==> src/rtl/fetch_sequencer.sv <==
// fetch_sequencer: instruction-fetch controller driving the instruction
// memory / IR block. It walks FETCH -> LOAD -> ISSUE per instruction, hands
// the latched instruction to decode over a valid/ready handshake, then
// advances the PC sequentially (modulo 2^PC_WIDTH) or to a branch target.
//
// Optional feature: define FETCH_PERF_CNT_EN to build the 32-bit
// accepted-instruction counter on fetch_count; otherwise fetch_count is 0.

module fetch_sequencer #(
  parameter int                  PC_WIDTH = 16,
  parameter logic [PC_WIDTH-1:0] RESET_PC = '0
) (
  input  logic                clk,
  input  logic                rstn,
  input  logic                run,
  input  logic                dec_ready,
  input  logic                branch_valid,
  input  logic [PC_WIDTH-1:0] branch_target,
  input  logic                halt_req,
  output logic [PC_WIDTH-1:0] program_counter,
  output logic                loadIR,
  output logic                ir_valid,
  output logic                halted,
  output logic [31:0]         fetch_count
);

  // HALT uses the third state bit; the four working states keep the 2-bit codes.
  typedef enum logic [2:0] {
    IDLE  = 3'd0,
    FETCH = 3'd1,
    LOAD  = 3'd2,
    ISSUE = 3'd3,
    HALT  = 3'd4
  } state_t;

  state_t state, next_state;
  logic   accept;

  // A handshake completes when the IR is presented and decode takes it.
  assign accept = (state == ISSUE) && dec_ready;

  // State register; reset drops any in-flight instruction back to IDLE.
  always_ff @(posedge clk or negedge rstn) begin
    if (!rstn) begin
      state <= IDLE;
    end else begin
      // NOTE: flops use non-blocking assignment so every register samples
      // pre-edge values regardless of block ordering.
      state <= next_state;
    end
  end

  // Next-state logic; run only gates the IDLE exit and the post-accept choice,
  // so dropping it mid-instruction lets that instruction finish.
  always_comb begin
    // NOTE: default first so every path assigns next_state and no latch is inferred.
    next_state = state;
    unique case (state)
      IDLE:    if (run) next_state = FETCH;
      FETCH:   next_state = LOAD;
      LOAD:    next_state = ISSUE;
      ISSUE: begin
        if (accept) begin
          if (halt_req) next_state = HALT;
          else if (run) next_state = FETCH;
          else          next_state = IDLE;
        end
      end
      HALT:    next_state = HALT;
      default: next_state = IDLE;
    endcase
  end

  // Moore outputs decoded straight from the state flops.
  always_comb begin
    loadIR   = 1'b0;
    ir_valid = 1'b0;
    halted   = 1'b0;
    unique case (state)
      LOAD:    loadIR   = 1'b1;
      ISSUE:   ir_valid = 1'b1;
      HALT:    halted   = 1'b1;
      default: ;
    endcase
  end

  // PC register: only an accept moves it, so IDLE, stalls and HALT hold it.
  always_ff @(posedge clk or negedge rstn) begin
    if (!rstn) begin
      program_counter <= RESET_PC;
    end else if (accept) begin
      if (branch_valid) program_counter <= branch_target;
      else              program_counter <= program_counter + PC_WIDTH'(1);
    end
  end

`ifdef FETCH_PERF_CNT_EN
  // Accepted-instruction counter; free-running wrap, cleared only by reset.
  always_ff @(posedge clk or negedge rstn) begin
    if (!rstn) begin
      fetch_count <= 32'h0;
    end else if (accept) begin
      fetch_count <= fetch_count + 32'd1;
    end
  end
`else
  assign fetch_count = 32'h0;
`endif

endmodule

==> config.mk <==
export PLATFORM = ihp-sg13g2
export DESIGN_NAME = fetch_sequencer
export DESIGN_NICKNAME = d
export VERILOG_FILES = /design/src/rtl/fetch_sequencer.sv
export SDC_FILE = /design/constraint.sdc
export NUM_CORES = 1
export LEC_CHECK = 0
export BUFFER_PORTS_ARGS = -buffer_cell sg13g2_buf_2
export CAP_MARGIN = 20
export CORE_UTILIZATION = 35
export CTS_CLUSTER_DIAMETER = 40
export DETAILED_ROUTE_END_ITERATION = 10
export SLEW_MARGIN = 30
export SYNTH_ARGS = -nofsm -noshare
export SYNTH_HDL_FRONTEND = slang
export SYNTH_SLANG_ARGS = --single-unit
==> constraint.sdc <==
create_clock -name clk -period 1.3 [get_ports clk]
set_clock_uncertainty 0.05 [all_clocks]
set_input_delay 0.065 -clock clk [delete_from_list [all_inputs] [get_ports clk]]
set_output_delay 0.065 -clock clk [all_outputs]
set_load 0.02 [all_outputs]
==> results of run 1 <==
logic make-up (layout without fill, tap and decap cells):
kind of cell           count (synthesis)  in the layout
DFF                                   19             19
and+or+nand+nor                       76             76
other                                  1             32
buffers and inverters                 51             78
AOI/OAI and AO/OA                     40             40
registers in the layout, indices dropped and copies added, names as in the netlist:
name,count
program_counter,16
state,3
Yosys cell counts:
| cell type | instances |
|---|---|
| a21o_1 | 1 |
| a21oi_1 | 12 |
| a221oi_1 | 3 |
| a22oi_1 | 4 |
| and2_1 | 3 |
| and3_1 | 2 |
| and4_1 | 1 |
| and4_2 | 1 |
| buf_1 | 38 |
| buf_2 | 2 |
| dfrbpq_1 | 19 |
| inv_1 | 11 |
| nand2_1 | 8 |
| nand2b_1 | 3 |
| nand3_1 | 6 |
| nand4_1 | 5 |
| nor2_1 | 14 |
| nor2_2 | 1 |
| nor2b_1 | 2 |
| nor3_1 | 13 |
| nor4_1 | 9 |
| o21ai_1 | 20 |
| or2_1 | 4 |
| or2_2 | 1 |
| or4_1 | 3 |
| tielo | 1 |
final timing paths:
kind | from | cells past startpoint | to | slack [ns]
min reg2reg | state[2] | 1 | state[0] | 0.24
max reg2reg | program_counter[0] | 4 | program_counter[13] | 0.1
max in group asynchronous | rstn | 2 | program_counter[11] | 0.87
min in group asynchronous | rstn | 1 | program_counter[0] | 0.03
max | program_counter[0] | 4 | program_counter[13] | 0.1
min | halt_req | 3 | state[2] | 0.02
power by group:
group / total (W) / switching (W) / internal, W
Sequential: 0.00134 / 0.000193 / 0.00114
Combinational: 0.000965 / 0.000607 / 0.000358
Clock: 0.000273 / 0.000129 / 0.000143
worst reg2reg max path, delay by kind of cell (launching register included):
kind	cells	stage delay [ns]
simple gates	3	0.64
flops	1	0.26
compound gates	1	0.11
layer usage:
layer	track usage, %	vias to the layer above
Metal3	8.123	35
Metal5	0	-
Metal2	15.64	576
Metal1	-	725
Metal4	0	0
layout make-up:
type / count / area, um^2
fill: 431 / 3578
clock inverter: 1 / 5.443
tie: 32 / 232.2
sequential: 19 / 930.8
timing repair buffer: 61 / 520.7
inverter: 11 / 59.88
clock buffer: 5 / 72.58
multi-input combinational: 116 / 1116
stage by stage:
step | total power (W) | utilization, % | hold WS, ns | worst slack [ns]
3_5_place_dp | 0.002307 | 43.72 | 0.2094 | 0.1245
3_3_place_gp | 0.002293 | 43.72 | 0.2174 | 0.1345
5_1_grt | 0.002751 | 45.08 | 0.01643 | 0.02029
6_report | 0.002576 | 45.08 | 0.01858 | 0.09845
4_1_cts | 0.002585 | 44.92 | 0.01596 | 0.1123
2_1_floorplan | 0.001913 | - | 0.1120 | 0.1080
what timing repair did:
action | CTS | global route
setup buffers | 0 | 0
hold endpoints to repair | 0 | 0
setup endpoints to repair | 0 | 1
resized for setup | 0 | 1
==> results.toml, run 1 <==
[placement]
dp.cells = 239
portBuffers = 40
hpwlAfterDp_um = 4769
place_congestion = 0.5085
dpl-instance-area_mm2 = 0.002849

[sta]
setup_viol = 0
fin_setup_tns_ns = 0
clock.fmax_ghz = 0.8323
drv_fanout = 0
grt_setup_unrepaired = "false"
worstMarginPinSlew_ns = 0.2279
fin_crit_sh_pct = 92.43
hold_violations = 0
period_needed_ns = 1.202
slew_viol_final = 0
slew_headroom_pct = 90.91

[grt]
grt_max_degree = 9
track_usage_pct = 5.697
antenna_found_initial = 0
grt_pass1_vias = 1368
grt-ovfl-total = 0
grt_pass1_wl_um = 8654

[synth]
synth-compound-area-share_pct = 16.27
yosys.area_share.xor_xnor_pct = 0
synth-warning-count = 1
synth_area_mm2 = 0.002397
synth_area_leaders = "dfrbpq_1 39%, buf_1 12%, o21ai_1 7.6%"
synthCells = 187
muxShareOfSynthArea_pct = 0
yosysSeqAreaShare_pct = 38.84
synth.ff_latch_count = 19
synth_comb_area_leader = "simple AND/OR/NAND/NOR gates"
synth.avg_cell_area_um2 = 12.82
ys_types = 26
synth_simple_gate_area_share_pct = 29.83
synth_top_area_share_pct = 38.84
synth_top_cell_by_area = "dfrbpq_1"

[detailed_routing]
num_vias = 1336
highest_layer = "Metal4"
wl_per_cell_um = 23.58
drt-initial-drc-count = 93
via_per_inst = 5.453
first_pass_iters = 4
metal4_length_um = 188
wl_metal2_um = 3243
drtAntennaViolNets = 0
drt_wl_total_um = 5777
drc = 0
wl_metal3_um = 2344

[power]
leakage_nw = 229.6
peakVddDrop_uv = 6439
power_density_mw_per_mm2 = 876.9

[floorplanning]
nWellTaps = 0
initial_core_util_pct = 36.79
die_area_mm2 = 0.01387
rows = 21
design.core.area_mm2 = 0.006516
chipHeight_um = 117.8
fp.dieW_um = 117.8
ioPinCount = 73

[status]
status = "completed"

[setup_path]
crit_fanout = 8
setup.worst_path.class = "flop to flop"
worstPathCellList = "and4_2, nand4_1, nor4_1, a221oi_1"
cp-end-kind = "flop"
cpMaxStageDelayCell = "dfrbpq_1"
critPathMaxStageDelay_ns = 0.26
cp_top_family = "simple AND/OR/NAND/NOR gates"
cp.required_ns = 1.30
start_kind = "flop"
arrival_ns = 1.20
crit_buf_inv = 0

[cells_and_area]
stdcell_count = 245
final_cell_mix = "43 x buf_2, 32 x tielo, 20 x o21ai_1"
final_common_cell = "buf_2"
n_antenna_cell = 0
post-route-cell-area_mm2 = 0.002938
final_net_count = 268
layout-drive-gt1-share_pct = 21.22
area_growth_pct = 22.56

[clocking]
clk_pin_slew_worst_paths_ns = 0.04
clk_latency_ns = 0.19
clockBufferDepth = 2
htreeDepth = 2
cts-root-buf = "buf_4"
postCtsHoldBufs = 0
numClockSinks = 19
cts_buffers = 5
cts_tree = "done"

[flow_run]
drv_cap = 0

[min_path]
holdCritPathClass = "input pin to flop"
Note: power is estimated with default switching activity, not from simulation.
==> run 2: changes to the inputs <==
--- a/config.mk
+++ b/config.mk
@@ -10,6 +10,7 @@
 export CORE_UTILIZATION = 35
 export CTS_CLUSTER_DIAMETER = 40
 export DETAILED_ROUTE_END_ITERATION = 10
+export REMOVE_ABC_BUFFERS = 1
 export SLEW_MARGIN = 30
 export SYNTH_ARGS = -nofsm -noshare
 export SYNTH_HDL_FRONTEND = slang
==> run 2 against run 1 <==
Final area increased by 0.37%; cell count increased by 0.82%; setup slack improved by 0.038 ns; sequential share of layout area decreased by 0.12 points; largest power group unchanged; die area unchanged; total power decreased by 0.39%; highest routed layer unchanged; critical path depth increased by 1; critical path type unchanged; clock-buffer cell count unchanged; sequential power about the same; hold slack got worse by 0.012 ns; register-to-register slack improved by 0.04 ns; combinational power decreased by 2%.
==> results.toml, run 2 (same netlist as run 1, synthesis figures left out) <==
[power]
peakVddDrop_uv = 7996
leakage_nw = 227.9
power_density_mw_per_mm2 = 870.2

[detailed_routing]
drtAntennaViolNets = 0
drc = 0
wl_per_cell_um = 22.74
metal4_length_um = 84
wl_metal2_um = 2800
wl_metal3_um = 2732
num_vias = 1339
drt-initial-drc-count = 38
drt_wl_total_um = 5618
via_per_inst = 5.421
first_pass_iters = 4

[setup_path]
reg2reg_depth = 5
worstPathCellList = "nand4_1, buf_1, nor4_1, a21o_1, a221oi_1"
critPathMaxStageDelay_ns = 0.24
rr_startpoint = "program_counter[2]"
start_kind = "flop"
crit_fanout = 7
cp.required_ns = 1.31
arrival_ns = 1.18
timing.rr.end = "program_counter[11]"
r2r_slack_ns = 0.14
cp-end-kind = "flop"
cpMaxStageDelayCell = "dfrbpq_1"
setup.worst_path.class = "flop to flop"
cp_top_family = "simple AND/OR/NAND/NOR gates"
crit_buf_inv = 1

[floorplanning]
design.core.area_mm2 = 0.006516
fp.dieW_um = 117.8
chipHeight_um = 117.8
nWellTaps = 0
ioPinCount = 73
initial_core_util_pct = 36.79
rows = 21
die_area_mm2 = 0.01387

[clocking]
cts-root-buf = "buf_4"
clk_pin_slew_worst_paths_ns = 0.04
htreeDepth = 2
cts_tree = "done"
numClockSinks = 19
clockBufferDepth = 2
clk_latency_ns = 0.19
ctsResizeCount = 0
cts_buffers = 5

[placement]
pre_cts_ws_ns = 0.04895
hpwlAfterDp_um = 4617
portBuffers = 40
place_congestion = 0.5319

[sta]
fin_crit_sh_pct = 89.48
slew_headroom_pct = 90.42
final.setup.worst_slack_ns = 0.1367
worstMarginPinSlew_ns = 0.2403
period_needed_ns = 1.163
slew_viol_final = 0
hold_violations = 0
fin_setup_tns_ns = 0
drv_fanout = 0
clock.fmax_ghz = 0.8596
grt_setup_unrepaired = "false"
setup_viol = 0

[cells_and_area]
area_growth_pct = 23.01
multiInputGateArea_mm2 = 0.001105
layout-drive-gt1-share_pct = 20.24
final_common_cell = "buf_2"
nFillCells = 435
final_cell_mix = "42 x buf_2, 32 x tielo, 20 x o21ai_1, 20 x buf_1, 19 x dfrbpq_1"
final-seq-area_um2 = 930.8
n_antenna_cell = 0
final_net_count = 270
reg.largest.list = "program_counter (16), state (3)"
largest_reg_flops = 16
largest_register = "program_counter"

[min_path]
hold_start = "halt_req"
holdCritPathClass = "input pin to flop"
hold_depth = 3
whs_endpoint = "state[2]"

[grt]
grt_pass1_vias = 1429
grt_pass1_wl_um = 8834
grt-ovfl-total = 0
track_usage_pct = 5.682
grt_max_degree = 9
antenna_found_initial = 0

[status]
status = "completed"

[flow_run]
drv_cap = 0
==> run 2: worst reg2reg max path, stage delays in order, from the launching register on <==
cell	delay, ns
dfrbpq_1	0.24
nand4_1	0.13
buf_1	0.16
nor4_1	0.24
a21o_1	0.16
a221oi_1	0.06
==> run 2: what timing repair did <==
action | in CTS | in global routing
setup buffers | 0 | 3
hold endpoints to repair | 1 | 0
hold buffers | 1 | 0
setup endpoints to repair | 0 | 3
==> run 2: layout make-up <==
cell class              instances  area share (%)
multi-input cells             116           37.48
flip-flops and latches         19           31.57
repair buffers                 63           18.40
tie cells                      32           7.877
clock buffers                   5           2.462
inverters                      11           2.031
clock inverters                 1          0.1846
==> run 2: how the worst max path moves through the flow <==
stage                       start                   to  slack, ns  depth (start not counted)
2_1_floorplan            state[2]   program_counter[8]       0.03                          4
3_3_place_gp   program_counter[2]  program_counter[13]       0.11                          4
3_5_place_dp   program_counter[2]  program_counter[13]       0.05                          4
4_1_cts        program_counter[2]  program_counter[13]       0.04                          4
5_1_grt        program_counter[2]  program_counter[11]      0.006                          5
6_report       program_counter[2]  program_counter[11]       0.14                          5
==> run 2: power breakdown <==
group	total (W)	switching [W]	internal, W
Combinational	0.000949	0.000590	0.000359
Clock	0.000276	0.000132	0.000143
Sequential	0.00134	0.000196	0.00114
Total	0.00257	0.000918	0.00165
==> run 2: metrics by stage <==
stage	utilization, %	std cells	power (W)	hold slack [ns]	cell area [um^2]
floorplan	-	178	0.001872	0.1120	2328
global placement	43.44	237	0.002288	0.2032	2830
detailed placement	43.44	237	0.002296	0.2012	2830
CTS	44.89	244	0.002578	0.0006583	2925
global route	45.25	247	0.002748	0.003366	2948
finish	45.25	247	0.002566	0.006094	2948
==> run 2: per-layer routing <==
metal | up-vias | track usage [%] | share of wire (%)
Metal1 | 726 | - | -
Metal2 | 591 | 13.34 | 50
Metal4 | 0 | 0 | 1.5
Metal5 | - | 0 | 0
Metal3 | 22 | 9.794 | 49
==> run 3: changes to the inputs <==
--- a/config.mk
+++ b/config.mk
@@ -5,6 +5,7 @@
 export SDC_FILE = /design/constraint.sdc
 export NUM_CORES = 1
 export LEC_CHECK = 0
+export ABC_AREA = 1
 export BUFFER_PORTS_ARGS = -buffer_cell sg13g2_buf_2
 export CAP_MARGIN = 20
 export CORE_UTILIZATION = 35
==> run 3 against run 2 <==
The run now ends with setup timing unresolved; final area fell by 0.98%; die area decreased by 4.8%; combinational power rose by 9.6%; synthesized area fell by 6.7%; critical path type unchanged; clock power increased by 1%; register-to-register slack got worse by 0.23 ns; fmax decreased by 17%; global-route usage increased by 0.13 points; synthesized cell count is 5.9% lower.
==> results.toml, run 3 <==
[status]
violations = "setup timing"
status = "complete, but fails checks"

[flow_run]
drv_cap = 0

[clocking]
cts_buffers = 5
clk_pin_slew_worst_paths_ns = 0.04
htreeDepth = 2
cts_tree = "done"
clk_latency_ns = 0.19
cts-root-buf = "buf_4"
numClockSinks = 19
clockBufferDepth = 2

[synth]
synth-warning-count = 1
synth_top_area_share_pct = 41.64
synth_top_cell_by_area = "dfrbpq_1"
synth.ff_latch_count = 19
synthCells = 176
synth.most_common_cell = "buf_1"
synth_area_mm2 = 0.002235
yosysSeqAreaShare_pct = 41.64
ys_types = 22
synth_area_leaders = "dfrbpq_1 42%, buf_1 11%, o21ai_1 8.5%"
synth.top_cells.by_count = "35 x buf_1, 22 x nand2_1, 21 x o21ai_1, 19 x dfrbpq_1, 18 x inv_1"
ys.flop_type = "dfrbpq_1"
synth.avg_cell_area_um2 = 12.70

[cells_and_area]
final-seq-area_um2 = 936.2
largest_register = "program_counter"
layout-drive-gt1-share_pct = 23.41
nFillCells = 395
stdcell_count = 252
post-route-cell-area_mm2 = 0.002919
final_net_count = 275
final_cell_mix = "43 x buf_2, 32 x tielo, 31 x buf_1"
fin_util_pct = 48.76
area_growth_pct = 30.60
final_common_cell = "buf_2"
largest_reg_flops = 16
reg.largest.list = "program_counter (16), state (3)"
multiInputGateArea_um2 = 918.1
n_antenna_cell = 0

[sta]
final.setup.worst_slack_ns = -0.09408
grt_setup_unrepaired = "true"
period_needed_ns = 1.394
clock.fmax_ghz = 0.7173
slew_viol_final = 0
worstMarginPinSlew_ns = 0.2485
drv_fanout = 0
hold_violations = 0
setup_viol = 4
fin_crit_sh_pct = 107.2
slew_headroom_pct = 90.09
holdWs_ns = 0.02012

[setup_path]
setup.worst_path.class = "flop to flop"
start_kind = "flop"
cp-end-kind = "flop"
crit_fanout = 4
arrival_ns = 1.41
cp.required_ns = 1.32

[placement]
place_congestion = 0.5453
dp.cells = 232
hpwlAfterDp_um = 4137
portBuffers = 40
dpl-instance-area_mm2 = 0.002702

[floorplanning]
chipHeight_um = 114.9
fp.dieW_um = 114.9
rows = 20
initial_core_util_pct = 37.33
design.core.area_mm2 = 0.005988
die_area_mm2 = 0.01321
ioPinCount = 73
nWellTaps = 0

[detailed_routing]
drt-initial-drc-count = 61
drtAntennaViolNets = 0
via_per_inst = 4.917
first_pass_iters = 4
wl_per_cell_um = 20.66
num_vias = 1239
drc = 0
drt_wl_total_um = 5207

[power]
power_density_mw_per_mm2 = 905.2
leakage_nw = 200.5
intPower_w = 0.001747
clkPwrFrac_pct = 10.6
peakVddDrop_uv = 7015
seqPwrFrac_pct = 50.1
switching_power_w = 0.0008953
swShare_pct = 33.88
comb_power_share_pct = 39.3

[grt]
antenna_found_initial = 0
grt_pass1_wl_um = 8244
grt_pass1_vias = 1353
grt-ovfl-total = 0
grt_max_degree = 9
track_usage_pct = 5.812

[min_path]
holdCritPathClass = "input pin to flop"
==> run 3: cell count changes in the layout (fill, tap and decap cells not counted), sizes merged, moves of 3 or more <==
cell | previous run | this run
nor3 | 13 | 3
nor4 | 9 | 0
buf | 67 | 79
inv | 12 | 20
a21oi | 12 | 17
or4 | 3 | 0
nand4 | 5 | 2
a221oi | 3 | 0
nor2 | 15 | 12
nand2 | 8 | 23
or2 | 5 | 0
==> run 3: final timing paths <==
check	start	to	slack [ns]	depth (start not counted)
worst max-delay path	program_counter[0]	program_counter[14]	-0.09	9
worst min-delay path	branch_target[7]	program_counter[7]	0.02	3
worst max register to register	program_counter[0]	program_counter[14]	-0.09	9
worst min register to register	program_counter[7]	program_counter[7]	0.26	2
max in group asynchronous	rstn	state[2]	0.85	2
min in group asynchronous	rstn	program_counter[3]	0.03	1
==> run 3: area by class of cell <==
type / instances / area share, %
clock inverter: 1 / 0.1865
tie: 32 / 7.955
timing repair buffer: 76 / 22.19
sequential: 19 / 32.07
inverter: 19 / 3.667
multi-input combinational: 100 / 31.45
clock buffer: 5 / 2.486
==> run 3: metrics by stage <==
stage          setup slack (ns)  total power, W  TNS (ns)
3_5_place_dp           -0.06998        0.002311   -0.2055
5_1_grt                 -0.2022        0.002838   -0.9715
3_3_place_gp           0.002326        0.002302         0
2_1_floorplan           -0.2910        0.001890    -2.060
6_report               -0.09408        0.002643   -0.2827
4_1_cts                -0.07467        0.002662   -0.2932
==> run 3: metal layers <==
metal	global-route usage (%)	wire length, um
Metal3	9.646	2404
Metal4	0	79
Metal5	0	0
Metal2	14.11	2723
==> run 3: timing repair <==
action / 4_1_cts / 5_1_grt
setup buffers: 15 / 7
pin swaps: 2 / 2
hold buffers: 2 / 0
setup endpoints to repair: 4 / 13
endpoints found under the hold margin: 2 / 0
gates resized for setup: 4 / 5
gates cloned: 0 / 0
==> run 3: power by group through the flow <==
stage | combinational, W | sequential (W) | clock, W
global route | 0.00117 | 0.00136 | 0.000314
global placement | 0.000981 | 0.00132 | 0
detailed placement | 0.000983 | 0.00133 | 0
finish | 0.00104 | 0.00132 | 0.000280
floorplan | 0.000464 | 0.00143 | 0
CTS | 0.00105 | 0.00132 | 0.000288
==> run 3: worst max-delay path: stages, from the launching register on <==
cell and delay (ns):
dfrbpq_2 0.19, nand2_2 0.05, nor3_2 0.09, nand4_1 0.17
nor3_2 0.13, nand4_1 0.16, nor3_2 0.16, xor2_1 0.15
nor2_1 0.05, o21ai_1 0.08
==> run 3: logic make-up (layout without fill, tap and decap cells) <==
family / Yosys count / count (layout) / synth area share (%)
AO/OA/AOI/OAI: 45 / 45 / 18.99
AND/OR/NAND/NOR: 52 / 52 / 19.73
other: 1 / 32 / 0.3247
flip-flops: 19 / 19 / 41.64
buffers and inverters: 56 / 101 / 17.37
XOR/XNOR: 3 / 3 / 1.948
